## src/rtl/slave_credit_shell.sv

```systemverilog
// Slave-side credit shell: buffers NoC requests, issues them to a shared slave,
// tags each issue with its source ID and returns in-order replies that carry credits.

module scs_fifo #(
  parameter int W     = 8,
  parameter int DEPTH = 8
) (
  input  logic                   clk,
  input  logic                   rst,
  input  logic                   push,
  input  logic [W-1:0]           din,
  input  logic                   pop,
  output logic [W-1:0]           head,
  output logic [$clog2(DEPTH):0] level,
  output logic                   drop
);
  localparam int PW = $clog2(DEPTH);
  localparam int LW = PW + 1;

  logic [W-1:0]  mem [DEPTH];
  logic [PW-1:0] wr_ptr, rd_ptr, rd_nxt;
  logic [LW-1:0] after_pop, level_nxt;
  logic [W-1:0]  head_nxt;
  logic          pop_ok, push_ok;

  // Full is judged after the same-cycle pop; head is kept registered so the
  // consumer sees a stable value that only changes on a pop or a fill-from-empty.
  always_comb begin
    pop_ok    = pop && (level != '0);
    after_pop = level - LW'(pop_ok);
    push_ok   = push && (after_pop != LW'(DEPTH));
    drop      = push && !push_ok;
    level_nxt = after_pop + LW'(push_ok);
    rd_nxt    = rd_ptr + PW'(pop_ok);
    if (after_pop == '0) head_nxt = push_ok ? din : '0;
    else                 head_nxt = mem[rd_nxt];
  end

  always_ff @(posedge clk) begin
    if (rst) begin
      wr_ptr <= '0;
      rd_ptr <= '0;
      level  <= '0;
      head   <= '0;
    end else begin
      wr_ptr <= wr_ptr + PW'(push_ok);
      rd_ptr <= rd_nxt;
      level  <= level_nxt;
      head   <= head_nxt;
    end
  end

  always_ff @(posedge clk) begin
    if (push_ok) mem[wr_ptr] <= din;
  end
endmodule

module slave_credit_shell #(
  parameter int DATA_WIDTH = 32,
  parameter int RESP_WIDTH = 32,
  parameter int ID_WIDTH   = 4,
  parameter int DEPTH      = 8
) (
  input  logic                   clk,
  input  logic                   rst,
  input  logic                   req_valid,
  input  logic [DATA_WIDTH-1:0]  req_data,
  input  logic [ID_WIDTH-1:0]    req_id,
  output logic                   slv_valid,
  output logic [DATA_WIDTH-1:0]  slv_data,
  input  logic                   slv_ready,
  input  logic                   slv_rsp_valid,
  input  logic [RESP_WIDTH-1:0]  slv_rsp_data,
  output logic                   rsp_valid,
  output logic [RESP_WIDTH-1:0]  rsp_data,
  output logic [ID_WIDTH-1:0]    rsp_id,
  input  logic                   rsp_ready,
  output logic [$clog2(DEPTH):0] req_level,
  output logic                   overflow,
  output logic                   orphan
);
  localparam int LW = $clog2(DEPTH) + 1;

  // Handshakes: a transfer happens on a cycle where valid && ready; valid and
  // its payload never change while valid is high and ready is low.
  logic [ID_WIDTH+DATA_WIDTH-1:0] req_head;
  logic [ID_WIDTH+RESP_WIDTH-1:0] rsp_head;
  logic [ID_WIDTH-1:0]            slv_id, tag_head;
  logic [LW-1:0]                  tag_level, rsp_level;
  logic                           req_drop, tag_drop, rsp_drop;
  logic                           slv_hs, tag_valid, rsp_push;

  assign {slv_id, slv_data} = req_head;
  assign {rsp_id, rsp_data} = rsp_head;
  assign slv_valid = (req_level != '0);
  assign rsp_valid = (rsp_level != '0);
  assign tag_valid = (tag_level != '0);
  assign slv_hs    = slv_valid && slv_ready;
  // A reply consumes the tag that was outstanding before this edge; no bypass.
  assign rsp_push  = slv_rsp_valid && tag_valid;

  scs_fifo #(.W(ID_WIDTH + DATA_WIDTH), .DEPTH(DEPTH)) u_req_fifo (
    .clk(clk), .rst(rst), .push(req_valid), .din({req_id, req_data}),
    .pop(slv_ready), .head(req_head), .level(req_level), .drop(req_drop)
  );

  scs_fifo #(.W(ID_WIDTH), .DEPTH(DEPTH)) u_tag_fifo (
    .clk(clk), .rst(rst), .push(slv_hs), .din(slv_id),
    .pop(slv_rsp_valid), .head(tag_head), .level(tag_level), .drop(tag_drop)
  );

  scs_fifo #(.W(ID_WIDTH + RESP_WIDTH), .DEPTH(DEPTH)) u_rsp_fifo (
    .clk(clk), .rst(rst), .push(rsp_push), .din({tag_head, slv_rsp_data}),
    .pop(rsp_ready), .head(rsp_head), .level(rsp_level), .drop(rsp_drop)
  );

  always_ff @(posedge clk) begin
    if (rst) begin
      overflow <= 1'b0;
      orphan   <= 1'b0;
    end else begin
      if (req_drop || tag_drop || rsp_drop) overflow <= 1'b1;
      if (slv_rsp_valid && !tag_valid)      orphan   <= 1'b1;
    end
  end
endmodule

```

## config.mk

```make
export PLATFORM = asap7
export DESIGN_NAME = slave_credit_shell
export DESIGN_NICKNAME = d
export VERILOG_FILES = /design/src/rtl/slave_credit_shell.sv
export SDC_FILE = /design/constraint.sdc
export NUM_CORES = 1
export LEC_CHECK = 0
export ABC_AREA = 1
export BUFFER_PORTS_ARGS = -buffer_cell BUFx2_ASAP7_75t_R
export CORE_AREA = 1 1 41.3 29.4
export CORNER = BC
export CTS_BUF_LIST = BUFx2_ASAP7_75t_R
export CTS_CLUSTER_SIZE = 24
export DETAILED_ROUTE_END_ITERATION = 8
export DIE_AREA = 0 0 42.3 30.4
export PLACE_DENSITY_LB_ADDON = 0.12
export SLEW_MARGIN = 25
export SYNTH_ARGS = -nofsm -noshare
export SYNTH_HDL_FRONTEND = slang
export SYNTH_SLANG_ARGS = --single-unit
```

## constraint.sdc

```tcl
# times in ps, capacitances in fF
create_clock -name clk -period 420 [get_ports clk]
set_input_delay 126 -clock clk [delete_from_list [all_inputs] [get_ports clk]]
set_output_delay 126 -clock clk [all_outputs]
set_load 0.5 [all_outputs]
```

==> flow_summary.json, run 1 <==
{
  "status": "complete, no violations",
  "cts_tree": "built",
  "drc_errors": 0,
  "avgSynthCellArea_sq_um": 0.1288,
  "yosys.area.top_type": "DFFHQNx1",
  "slowest_delay_ps": 54,
  "antennaDiodeCount": 0,
  "drv_cap": 0,
  "seqPwrFrac_pct": 35.4,
  "overflow": 0,
  "fmax_mhz": 2930,
  "h-tree-depth": 3,
  "drt-pass1-iter-count": 4,
  "max_slew_margin_pct": 9.731,
  "postCtsHoldBufs": 0,
  "synth_cell_types": 22,
  "yosysMostFrequentCell": "OAI21x1",
  "layout-drive-gt1-share_pct": 16.47,
  "vias": 38530,
  "fp.coreArea_sq_um": 1130,
  "fin_ws_ps": 78.65,
  "fin_crit_sh_pct": 81.27,
  "arrival_ps": 215,
  "synth_comb_area_leader": "compound AO/OA/AOI/OAI gates",
  "grt.busiest_layer": "M2",
  "crit_path_start_kind": "flop",
  "clkSinkCount": 716,
  "use_m2_pct": 32.94,
  "synth_fa_ha_area_share_pct": 0,
  "rows": 104,
  "drt_iter0_markers": 564,
  "rrSetupSlack_ps": 90,
  "synth.net_count": 4447,
  "cts.clk_slew.worst_paths_ps": 20,
  "synth_flop_cell": "DFFHQNx1",
  "critical_path.slowest_cell": "DFFHQNx1",
  "finalSetupViolCount": 0,
  "ant_nets": 0,
  "die-area_sq_um": 1286,
  "cts_resized": 0,
  "critPathRequiredTime_ps": 294,
  "synth_xor_area_share_pct": 0.4557,
  "cts_buffer_depth": 3,
  "grt_max_degree": 146,
  "min_to": "u_tag_fifo.mem[6][2]",
  "final_cell_count_no_fill": 4718,
  "grt_pass1_vias": 34150,
  "grt.total_usage_pct": 11.83,
  "ys.warnings.count": 1,
  "cts_buffers": 120,
  "area_growth_pct": 3.767,
  "worst-setup-path-type": "flop to output pin",
  "io_buffers": 149,
  "p_leak_nw": 346.7,
  "initial_utilization_pct": 49.85,
  "synth_compound_area_share_pct": 36.47,
  "die_y_um": 30.40,
  "min_path_type": "flop to flop",
  "cts_setup_buffers": 0,
  "worst_pin_slew_ps": 288.9,
  "synth.area.top_cells": "DFFHQNx1 (37%), OAI21x1 (17%), AOI21x1 (11%), NAND2x1 (6.8%), NOR2x1 (5.8%)",
  "switchingPower_mw": 5.296,
  "slew_viol_final": 0,
  "synthTopCellsByCount": "OAI21x1 (819), DFFHQNx1 (716), AOI21x1 (544), NAND2x1 (440), BUFx2 (398)",
  "wire_per_inst_um": 2.705,
  "swShare_pct": 44.78,
  "dp_cells": 4512,
  "cts_root_buf": "BUFx2",
  "tns_ps": 0,
  "pre_cts_ws_ps": 28.77,
  "postSynthCellCount": 4373,
  "r2r_end": "u_rsp_fifo.head[9]",
  "power_mw": 11.83,
  "ys_seq_area_share_pct": 37.07,
  "grt_pass1_wl_um": 19500,
  "min_from": "u_tag_fifo.mem[6][2]",
  "min_path_cells": 1,
  "rsz0062_at_grt": "no",
  "route.m4.wl_um": 1187,
  "io_pins": 150,
  "crit_fanout": 4,
  "finalHoldViolations": 0,
  "r2r_start": "u_rsp_fifo.level[1]",
  "viasPerCell": 8.166,
  "period_needed_ps": 341.3,
  "cpMostUsedCell": "NAND2x1",
  "combPwrFrac_pct": 51.5,
  "synth_area_sq_um": 563.2,
  "yosys.area_share.simple_pct": 17.70,
  "clockPowerShare_pct": 13.1,
  "ys_async_sr_fraction_pct": 0,
  "path_cells": "NAND2x1, INVx1, NAND2x1, BUFx2",
  "dp_hpwl_um": 8218,
  "skew_ps": 8.601,
  "reg2reg_depth": 9,
  "ys_ff_latch": 716,
  "vdd_ir_drop_max_mv": 7.392,
  "grtUsagem3_pct": 20.29,
  "utilization_pct": 51.73,
  "drt-m2-wl_um": 5842,
  "die_width_um": 42.30,
  "use_m4_pct": 2.942,
  "powerDensity_nw_per_um2": 20240,
  "routed_wl_um": 12760,
  "wl_m3_um": 5411,
  "cp-end-kind": "output pin",
  "gp_congestion": 0.5624,
  "layout.nets": 4447,
  "synth_top_area_share_pct": 37.07,
  "internal_power_mw": 6.531,
  "clk_latency_ps": 97
}
-- power by group through the flow --
| stage | clock network (mW) | registers, mW | logic [mW] |
|---|---|---|---|
| after floorplan | 0 | 4.22 | 5.36 |
| after global placement | 0 | 4.30 | 6.04 |
| after detailed placement | 0 | 4.30 | 6.06 |
| after CTS | 1.57 | 4.19 | 6.07 |
| after global routing | 1.67 | 4.23 | 6.37 |
| final | 1.55 | 4.19 | 6.09 |
-- layout make-up --
| cell class | count | area [sq um] |
|---|---|---|
| multi-input cells | 2887 | 308.9 |
| clock buffers | 175 | 12.76 |
| repair buffers | 309 | 29.41 |
| inverters | 339 | 14.97 |
| flip-flops and latches | 716 | 208.8 |
| well taps | 261 | 7.611 |
| clock inverters | 31 | 1.852 |
| fillers | 5974 | 545.3 |
-- cell families after synthesis --
family | after synthesis
buffers and inverters | 770
XOR/XNOR | 16
AND/OR/NAND/NOR | 1003
AO/OA/AOI/OAI | 1868
flip-flops | 716
-- worst max-delay path by stage --
stage | from | endpoint | slack (ps) | depth (start not counted)
6_report | u_req_fifo.level[0] | slv_valid | 79 | 4
5_1_grt | u_req_fifo.level[0] | slv_valid | 61 | 4
4_1_cts | u_req_fifo.level[0] | slv_valid | 70 | 4
3_5_place_dp | slv_ready | u_req_fifo.mem[7][20] | 29 | 11
3_3_place_gp | slv_ready | u_req_fifo.mem[7][19] | 32 | 11
2_1_floorplan | slv_ready | u_req_fifo.mem[6][31] | 77 | 10
-- routing by layer --
metal	vias to the layer above	share of wire, %
M7	-	0
M4	280	9.3
M2	21770	46
M3	2008	42
M6	0	0
M1	14470	-
M5	0	2.5
-- worst max-delay path, delay by kind of cell, from the launching register on --
kind / cells / cell delay, ps
buffers and inverters: 2 / 29
flip-flops: 1 / 54
AND/OR/NAND/NOR: 2 / 33
-- metrics by stage --
step / instance area, sq um / hold WS, ps
floorplan: 563.2 / 34.99
global placement: 569.8 / 35.95
CTS: 584.4 / 36.55
global route: 584.4 / 32.68
detailed placement: 569.8 / 36.44
finish: 584.4 / 36.77
-- flip-flops by register name, summed over array words and instances, names as in the netlist --
register and cells:
orphan 1, overflow 1, u_req_fifo.head 36, u_req_fifo.level 4, u_req_fifo.mem 288, u_req_fifo.rd_ptr 3, u_req_fifo.wr_ptr 3, u_rsp_fifo.head 36
u_rsp_fifo.level 4, u_rsp_fifo.mem 288, u_rsp_fifo.rd_ptr 3, u_rsp_fifo.wr_ptr 3, u_tag_fifo.head 4, u_tag_fifo.level 4, u_tag_fifo.mem 32, u_tag_fifo.rd_ptr 3
u_tag_fifo.wr_ptr 3
-- layout by cell type (no fill, tap or decap), types with 2 or more instances in the layout --
| master | count |
|---|---|
| AND2x2 | 13 |
| AND3x1 | 15 |
| AO21x1 | 352 |
| AOI21x1 | 544 |
| BUFx2 | 324 |
| BUFx3 | 87 |
| BUFx6f | 72 |
| DFFHQNx1 | 714 |
| DFFHQNx3 | 2 |
| INVx1 | 332 |
| INVx2 | 32 |
| INVx3 | 6 |
| NAND2x1 | 427 |
| NAND2x2 | 19 |
| NAND3x1 | 152 |
| NOR2x1 | 366 |
| NOR2x2 | 6 |
| NOR3x2 | 2 |
| OA21x2 | 153 |
| OAI21x1 | 819 |
| XNOR2x2 | 5 |
| XOR2x2 | 11 |
Power figures use the tool's default switching activity.
==> inputs of run 2 (changes only) <==
clock period = 310 ps   (was 420 ps; I/O delays follow)
==> run 2 against run 1 <==
Net effect:
- clock power up 37%
- die area unchanged
- non-clock buffer count up 165
- final cell count up 3.5%
- highest routed layer unchanged
- combinational power up 42%
- largest cell class unchanged
- via count up 1.5%
- clock skew up 2.8 ps
- sequential share of layout area down 1.1 points
- critical path type unchanged
- largest power group unchanged
==> flow_summary.json, run 2 (synthesis gave the netlist of run 1 again) <==
{
  "cp-endpoint": "slv_valid",
  "area_growth_pct": 7.109,
  "gp_congestion": 0.5629,
  "finalHoldViolations": 0,
  "fin_crit_sh_pct": 93.06,
  "cpMostUsedCell": "NAND2x2",
  "die_width_um": 42.30,
  "dp_hpwl_um": 8953,
  "initial_utilization_pct": 49.85,
  "fin_ws_ps": 21.52,
  "final_area_sq_um": 603.2,
  "viasPerCell": 8.006,
  "drv_cap": 0,
  "grt_pass1_wl_um": 19570,
  "cts_tree": "built",
  "whs_ps": 16.50,
  "vias": 39090,
  "h-tree-depth": 3,
  "mostFrequentLayoutCells": "OAI21x1 (819), DFFHQNx1 (712), AOI21x1 (544)",
  "p_leak_nw": 373.2,
  "slew_viol_final": 0,
  "r2r_end": "u_rsp_fifo.mem[4][27]",
  "critical_path.slowest_cell": "DFFHQNx2",
  "worst-setup-path-type": "flop to output pin",
  "path_cells": "NAND2x2, INVx2, NAND2x2, BUFx2",
  "clockPowerShare_pct": 12.9,
  "wire_per_inst_um": 2.625,
  "critPathRequiredTime_ps": 217,
  "cts_buffer_depth": 3,
  "swShare_pct": 44.20,
  "fp.coreArea_sq_um": 1130,
  "place_area_sq_um": 586.1,
  "r2r_start": "u_rsp_fifo.level[1]",
  "ant_nets": 0,
  "max_slew_margin_pct": 36.59,
  "die_y_um": 30.40,
  "die-area_sq_um": 1286,
  "reg2reg_depth": 12,
  "final_common_cell": "OAI21x1",
  "startpoint": "u_req_fifo.level[0]",
  "clk_latency_ps": 99,
  "drc_errors": 0,
  "io_pins": 150,
  "grt_max_degree": 74,
  "cts.clk_slew.worst_paths_ps": 22,
  "period_needed_ps": 288.5,
  "crit_fanout": 2,
  "rsz0062_at_grt": "yes",
  "utilization_pct": 53.40,
  "min_path_type": "input port to flop",
  "arrival_ps": 195,
  "routed_wl_um": 12820,
  "cp-end-kind": "output pin",
  "finalSetupViolCount": 0,
  "cts_buffers": 121,
  "io_buffers": 149,
  "drt-pass1-iter-count": 4,
  "pre_cts_ws_ps": -2.829,
  "reg.largest.list": "u_req_fifo.mem (288), u_rsp_fifo.mem (288)",
  "seqPwrFrac_pct": 34.6,
  "min_path_cells": 2,
  "grt.total_usage_pct": 11.83,
  "worst_pin_slew_ps": 202.9,
  "vdd_ir_drop_max_mv": 11.35,
  "fmax_mhz": 3466,
  "powerDensity_nw_per_um2": 27240,
  "status": "complete, no violations",
  "rows": 104,
  "antennaDiodeCount": 0,
  "internal_power_mw": 9.168,
  "rrSetupSlack_ps": 31,
  "drt_iter0_markers": 552,
  "combPwrFrac_pct": 52.5,
  "grt_pass1_vias": 34490,
  "cts_root_buf": "BUFx2",
  "skew_ps": 11.36,
  "power_mw": 16.43,
  "layout-drive-gt1-share_pct": 19.60,
  "switchingPower_mw": 7.263,
  "crit_path_start_kind": "flop",
  "overflow": 0,
  "clkSinkCount": 716,
  "slowest_delay_ps": 49,
  "layout.nets": 4613
}
run 2: per-stage QoR:
| stage | setup TNS, ps | cells |
|---|---|---|
| floorplan | 0 | 4373 |
| global placement | -19.04 | 4650 |
| detailed placement | -22.15 | 4650 |
| CTS | 0 | 4861 |
| global route | -0.9775 | 4883 |
| finish | 0 | 4883 |
run 2: how the worst min path moves through the flow:
stage / startpoint / to / slack [ps]
after floorplan: u_tag_fifo.mem[6][2] / u_tag_fifo.mem[6][2] / 35
after global placement: u_tag_fifo.mem[6][2] / u_tag_fifo.mem[6][2] / 37
after detailed placement: u_tag_fifo.mem[6][2] / u_tag_fifo.mem[6][2] / 37
after CTS: req_data[26] / u_req_fifo.mem[2][26] / 2
after global routing: req_data[21] / u_req_fifo.mem[6][21] / 0.07
final: slv_rsp_data[2] / u_rsp_fifo.mem[2][2] / 17
run 2: what timing repair did:
item / 4_1_cts / 5_1_grt
endpoints found under the setup margin: 1 / 3
cloned: 0 / 0
hold buffers: 0 / 17
setup buffers: 5 / 5
gates resized for setup: 2 / 5
endpoints found under the hold margin: 0 / 31
pin swaps: 0 / 2
run 2: layer usage:
layer	wire, um	GRT usage [%]
M7	0	0
M6	0	0
M4	1222	2.657
M2	5938	33.41
M3	5353	20.19
M5	301	2.006
run 2: layout make-up:
class                   instances  area, sq um
flip-flops and latches        716        208.9
clock buffers                 183        13.34
clock inverters                23        1.458
fillers                      6103        526.5
multi-input cells            2887        309.1
repair buffers                474        47.85
well taps                     261        7.611
inverters                     339        15.02
run 2: power by group through the flow:
| stage | logic (mW) | clock network (mW) | registers (mW) |
|---|---|---|---|
| after floorplan | 7.27 | 0 | 5.71 |
| after global placement | 8.56 | 0 | 5.84 |
| after detailed placement | 8.59 | 0 | 5.84 |
| after CTS | 8.62 | 2.15 | 5.69 |
| after global routing | 9.03 | 2.28 | 5.73 |
| final | 8.62 | 2.13 | 5.68 |
run 2: critical path, delay by kind of cell, from the launching register on:
kind / cells / cell delay (ps)
and+or+nand+nor: 2 / 25
DFF: 1 / 49
buffers and inverters: 2 / 23
==> inputs of run 3 (changes only) <==
CORE_AREA = 2 2 42.3 30.4   (was 1 1 41.3 29.4)
DIE_AREA = 0 0 44.3 32.4   (was 0 0 42.3 30.4)
PLACE_DENSITY = 0.7   (was not set)
PLACE_DENSITY_LB_ADDON = not set   (was 0.12)
==> run 3 against run 2 <==
Net effect:
- sequential power is essentially flat
- final cell count fell by 0.98%
- global-route usage is 1.3 points lower
- clock skew is 0.45 ps higher
- clock power down 5%
- die area up 12%
- first-iteration DRC count increased by 19%
- maximum frequency shrank 1.3%
- register-to-register slack worse by 6 ps
- flip-flop and latch count stayed put
==> flow_summary.json, run 3 (synthesis gave the netlist of run 1 again) <==
{
  "skew_ps": 11.81,
  "crit_path_start_kind": "flop",
  "min_from": "slv_rsp_data[26]",
  "clk_latency_ps": 99,
  "cp-end-kind": "output pin",
  "slew_viol_final": 0,
  "cts_tree": "built",
  "vdd_ir_drop_max_mv": 9.984,
  "slowest_delay_ps": 45,
  "regArea_sq_um": 208.9,
  "die_y_um": 32.40,
  "route.m4.wl_um": 1508,
  "rows": 104,
  "cts_root_buf": "BUFx2",
  "cpMostUsedCell": "NAND2x1",
  "cts_buffers": 119,
  "antennaDiodeCount": 0,
  "max_slew_margin_pct": 39.61,
  "grt_max_degree": 74,
  "whs_ps": 15.38,
  "p_leak_nw": 368.2,
  "vias": 39110,
  "finalSetupViolCount": 0,
  "r2r_start": "u_rsp_fifo.level[1]",
  "cts_buffer_depth": 3,
  "pre_cts_ws_ps": 0.8424,
  "io_buffers": 149,
  "critPathRequiredTime_ps": 217,
  "grt_pass1_wl_um": 19520,
  "status": "complete, no violations",
  "multi_input_area_sq_um": 309.1,
  "ant_nets": 0,
  "worst-setup-path-type": "flop to output pin",
  "cts.clk_slew.worst_paths_ps": 20,
  "gp_congestion": 0.5632,
  "finalHoldViolations": 0,
  "fillers": 5765,
  "die_width_um": 44.30,
  "grt_pass1_vias": 34700,
  "period_needed_ps": 292.3,
  "layout.nets": 4584,
  "startpoint": "u_rsp_fifo.level[0]",
  "layout-drive-gt1-share_pct": 18.71,
  "drt-pass1-iter-count": 4,
  "drt_iter0_markers": 658,
  "grt.total_usage_pct": 10.54,
  "drt-m2-wl_um": 5360,
  "worst_pin_slew_ps": 193.3,
  "overflow": 0,
  "area_growth_pct": 6.547,
  "fp.coreArea_sq_um": 1130,
  "path_cells": "NAND2x1, INVx1, NAND2x1, BUFx3",
  "wire_per_inst_um": 2.615,
  "clkSinkCount": 716,
  "die-area_sq_um": 1435,
  "crit_fanout": 3,
  "drc_errors": 0,
  "powerDensity_nw_per_um2": 27240,
  "fin_ws_ps": 17.74,
  "wl_m3_um": 5439,
  "routed_wl_um": 12650,
  "min_path_type": "input port to flop",
  "arrival_ps": 199,
  "fin_crit_sh_pct": 94.28,
  "drv_cap": 0,
  "critical_path.slowest_cell": "DFFHQNx1",
  "final_common_cell": "OAI21x1",
  "viasPerCell": 8.090,
  "rsz0062_at_grt": "yes",
  "dp_hpwl_um": 8796,
  "io_pins": 150,
  "reg.largest.list": "u_req_fifo.mem (288), u_rsp_fifo.mem (288)",
  "initial_utilization_pct": 49.85,
  "mostFrequentLayoutCells": "OAI21x1 (819), DFFHQNx1 (712), AOI21x1 (544)",
  "h-tree-depth": 3,
  "fmax_mhz": 3422
}
## run 3: critical path, delay by kind of cell (launching register included)
kind / cells / cell delay (ps)
flip-flops: 1 / 45
AND/OR/NAND/NOR: 2 / 28
buffers and inverters: 2 / 27
## run 3: worst paths after layout
| kind | cells past startpoint | to | slack (ps) |
|---|---|---|---|
| setup / recovery | 4 | rsp_valid | 18 |
| hold reg to reg | 1 | u_tag_fifo.mem[6][2] | 38 |
| setup reg to reg | 13 | u_rsp_fifo.mem[7][29] | 26 |
| hold / removal | 2 | u_rsp_fifo.mem[6][26] | 15 |
## run 3: power by group
part           internal [mW]  total [mW]  switching [mW]
Combinational           3.37        8.63            5.26
Sequential              5.02        5.68           0.662
Clock                  0.745        2.03            1.29
## run 3: timing repair
item | CTS | global route
resized for setup | 2 | 5
hold buffers | 0 | 15
endpoints found under the hold margin | 0 | 24
setup buffers | 4 | 5
setup endpoints to repair | 1 | 2
pin swaps | 0 | 1
## run 3: stage by stage
step	setup TNS [ps]	instances	area, sq um	utilization [%]	total power, mW
finish	0	4835	600.0	53.12	16.35
floorplan	0	4373	563.2	-	12.98
global route	-3.991	4835	600.0	53.12	16.95
global placement	0	4626	584.3	51.72	14.35
CTS	0	4815	598.3	52.97	16.34
detailed placement	0	4626	584.3	51.72	14.41
## run 3: routing by layer
| layer | vias up | GRT usage [%] | share of wire (%) |
|---|---|---|---|
| M1 | 14730 | - | - |
| M2 | 21710 | 28.62 | 42 |
| M3 | 2371 | 18.47 | 43 |
| M4 | 312 | 2.812 | 12 |
| M5 | 0 | 1.785 | 2.7 |
| M6 | 0 | 0 | 0 |
| M7 | - | 0 | 0 |
## run 3: area by class of cell
cell class	count	share of cell area (%)
Clock buffer	172	2.090
Sequential cell	716	34.81
Inverter	339	2.500
Timing Repair Buffer	447	7.637
Multi-Input combinational cell	2887	51.51
Tap cell	261	1.268
Clock inverter	13	0.1895
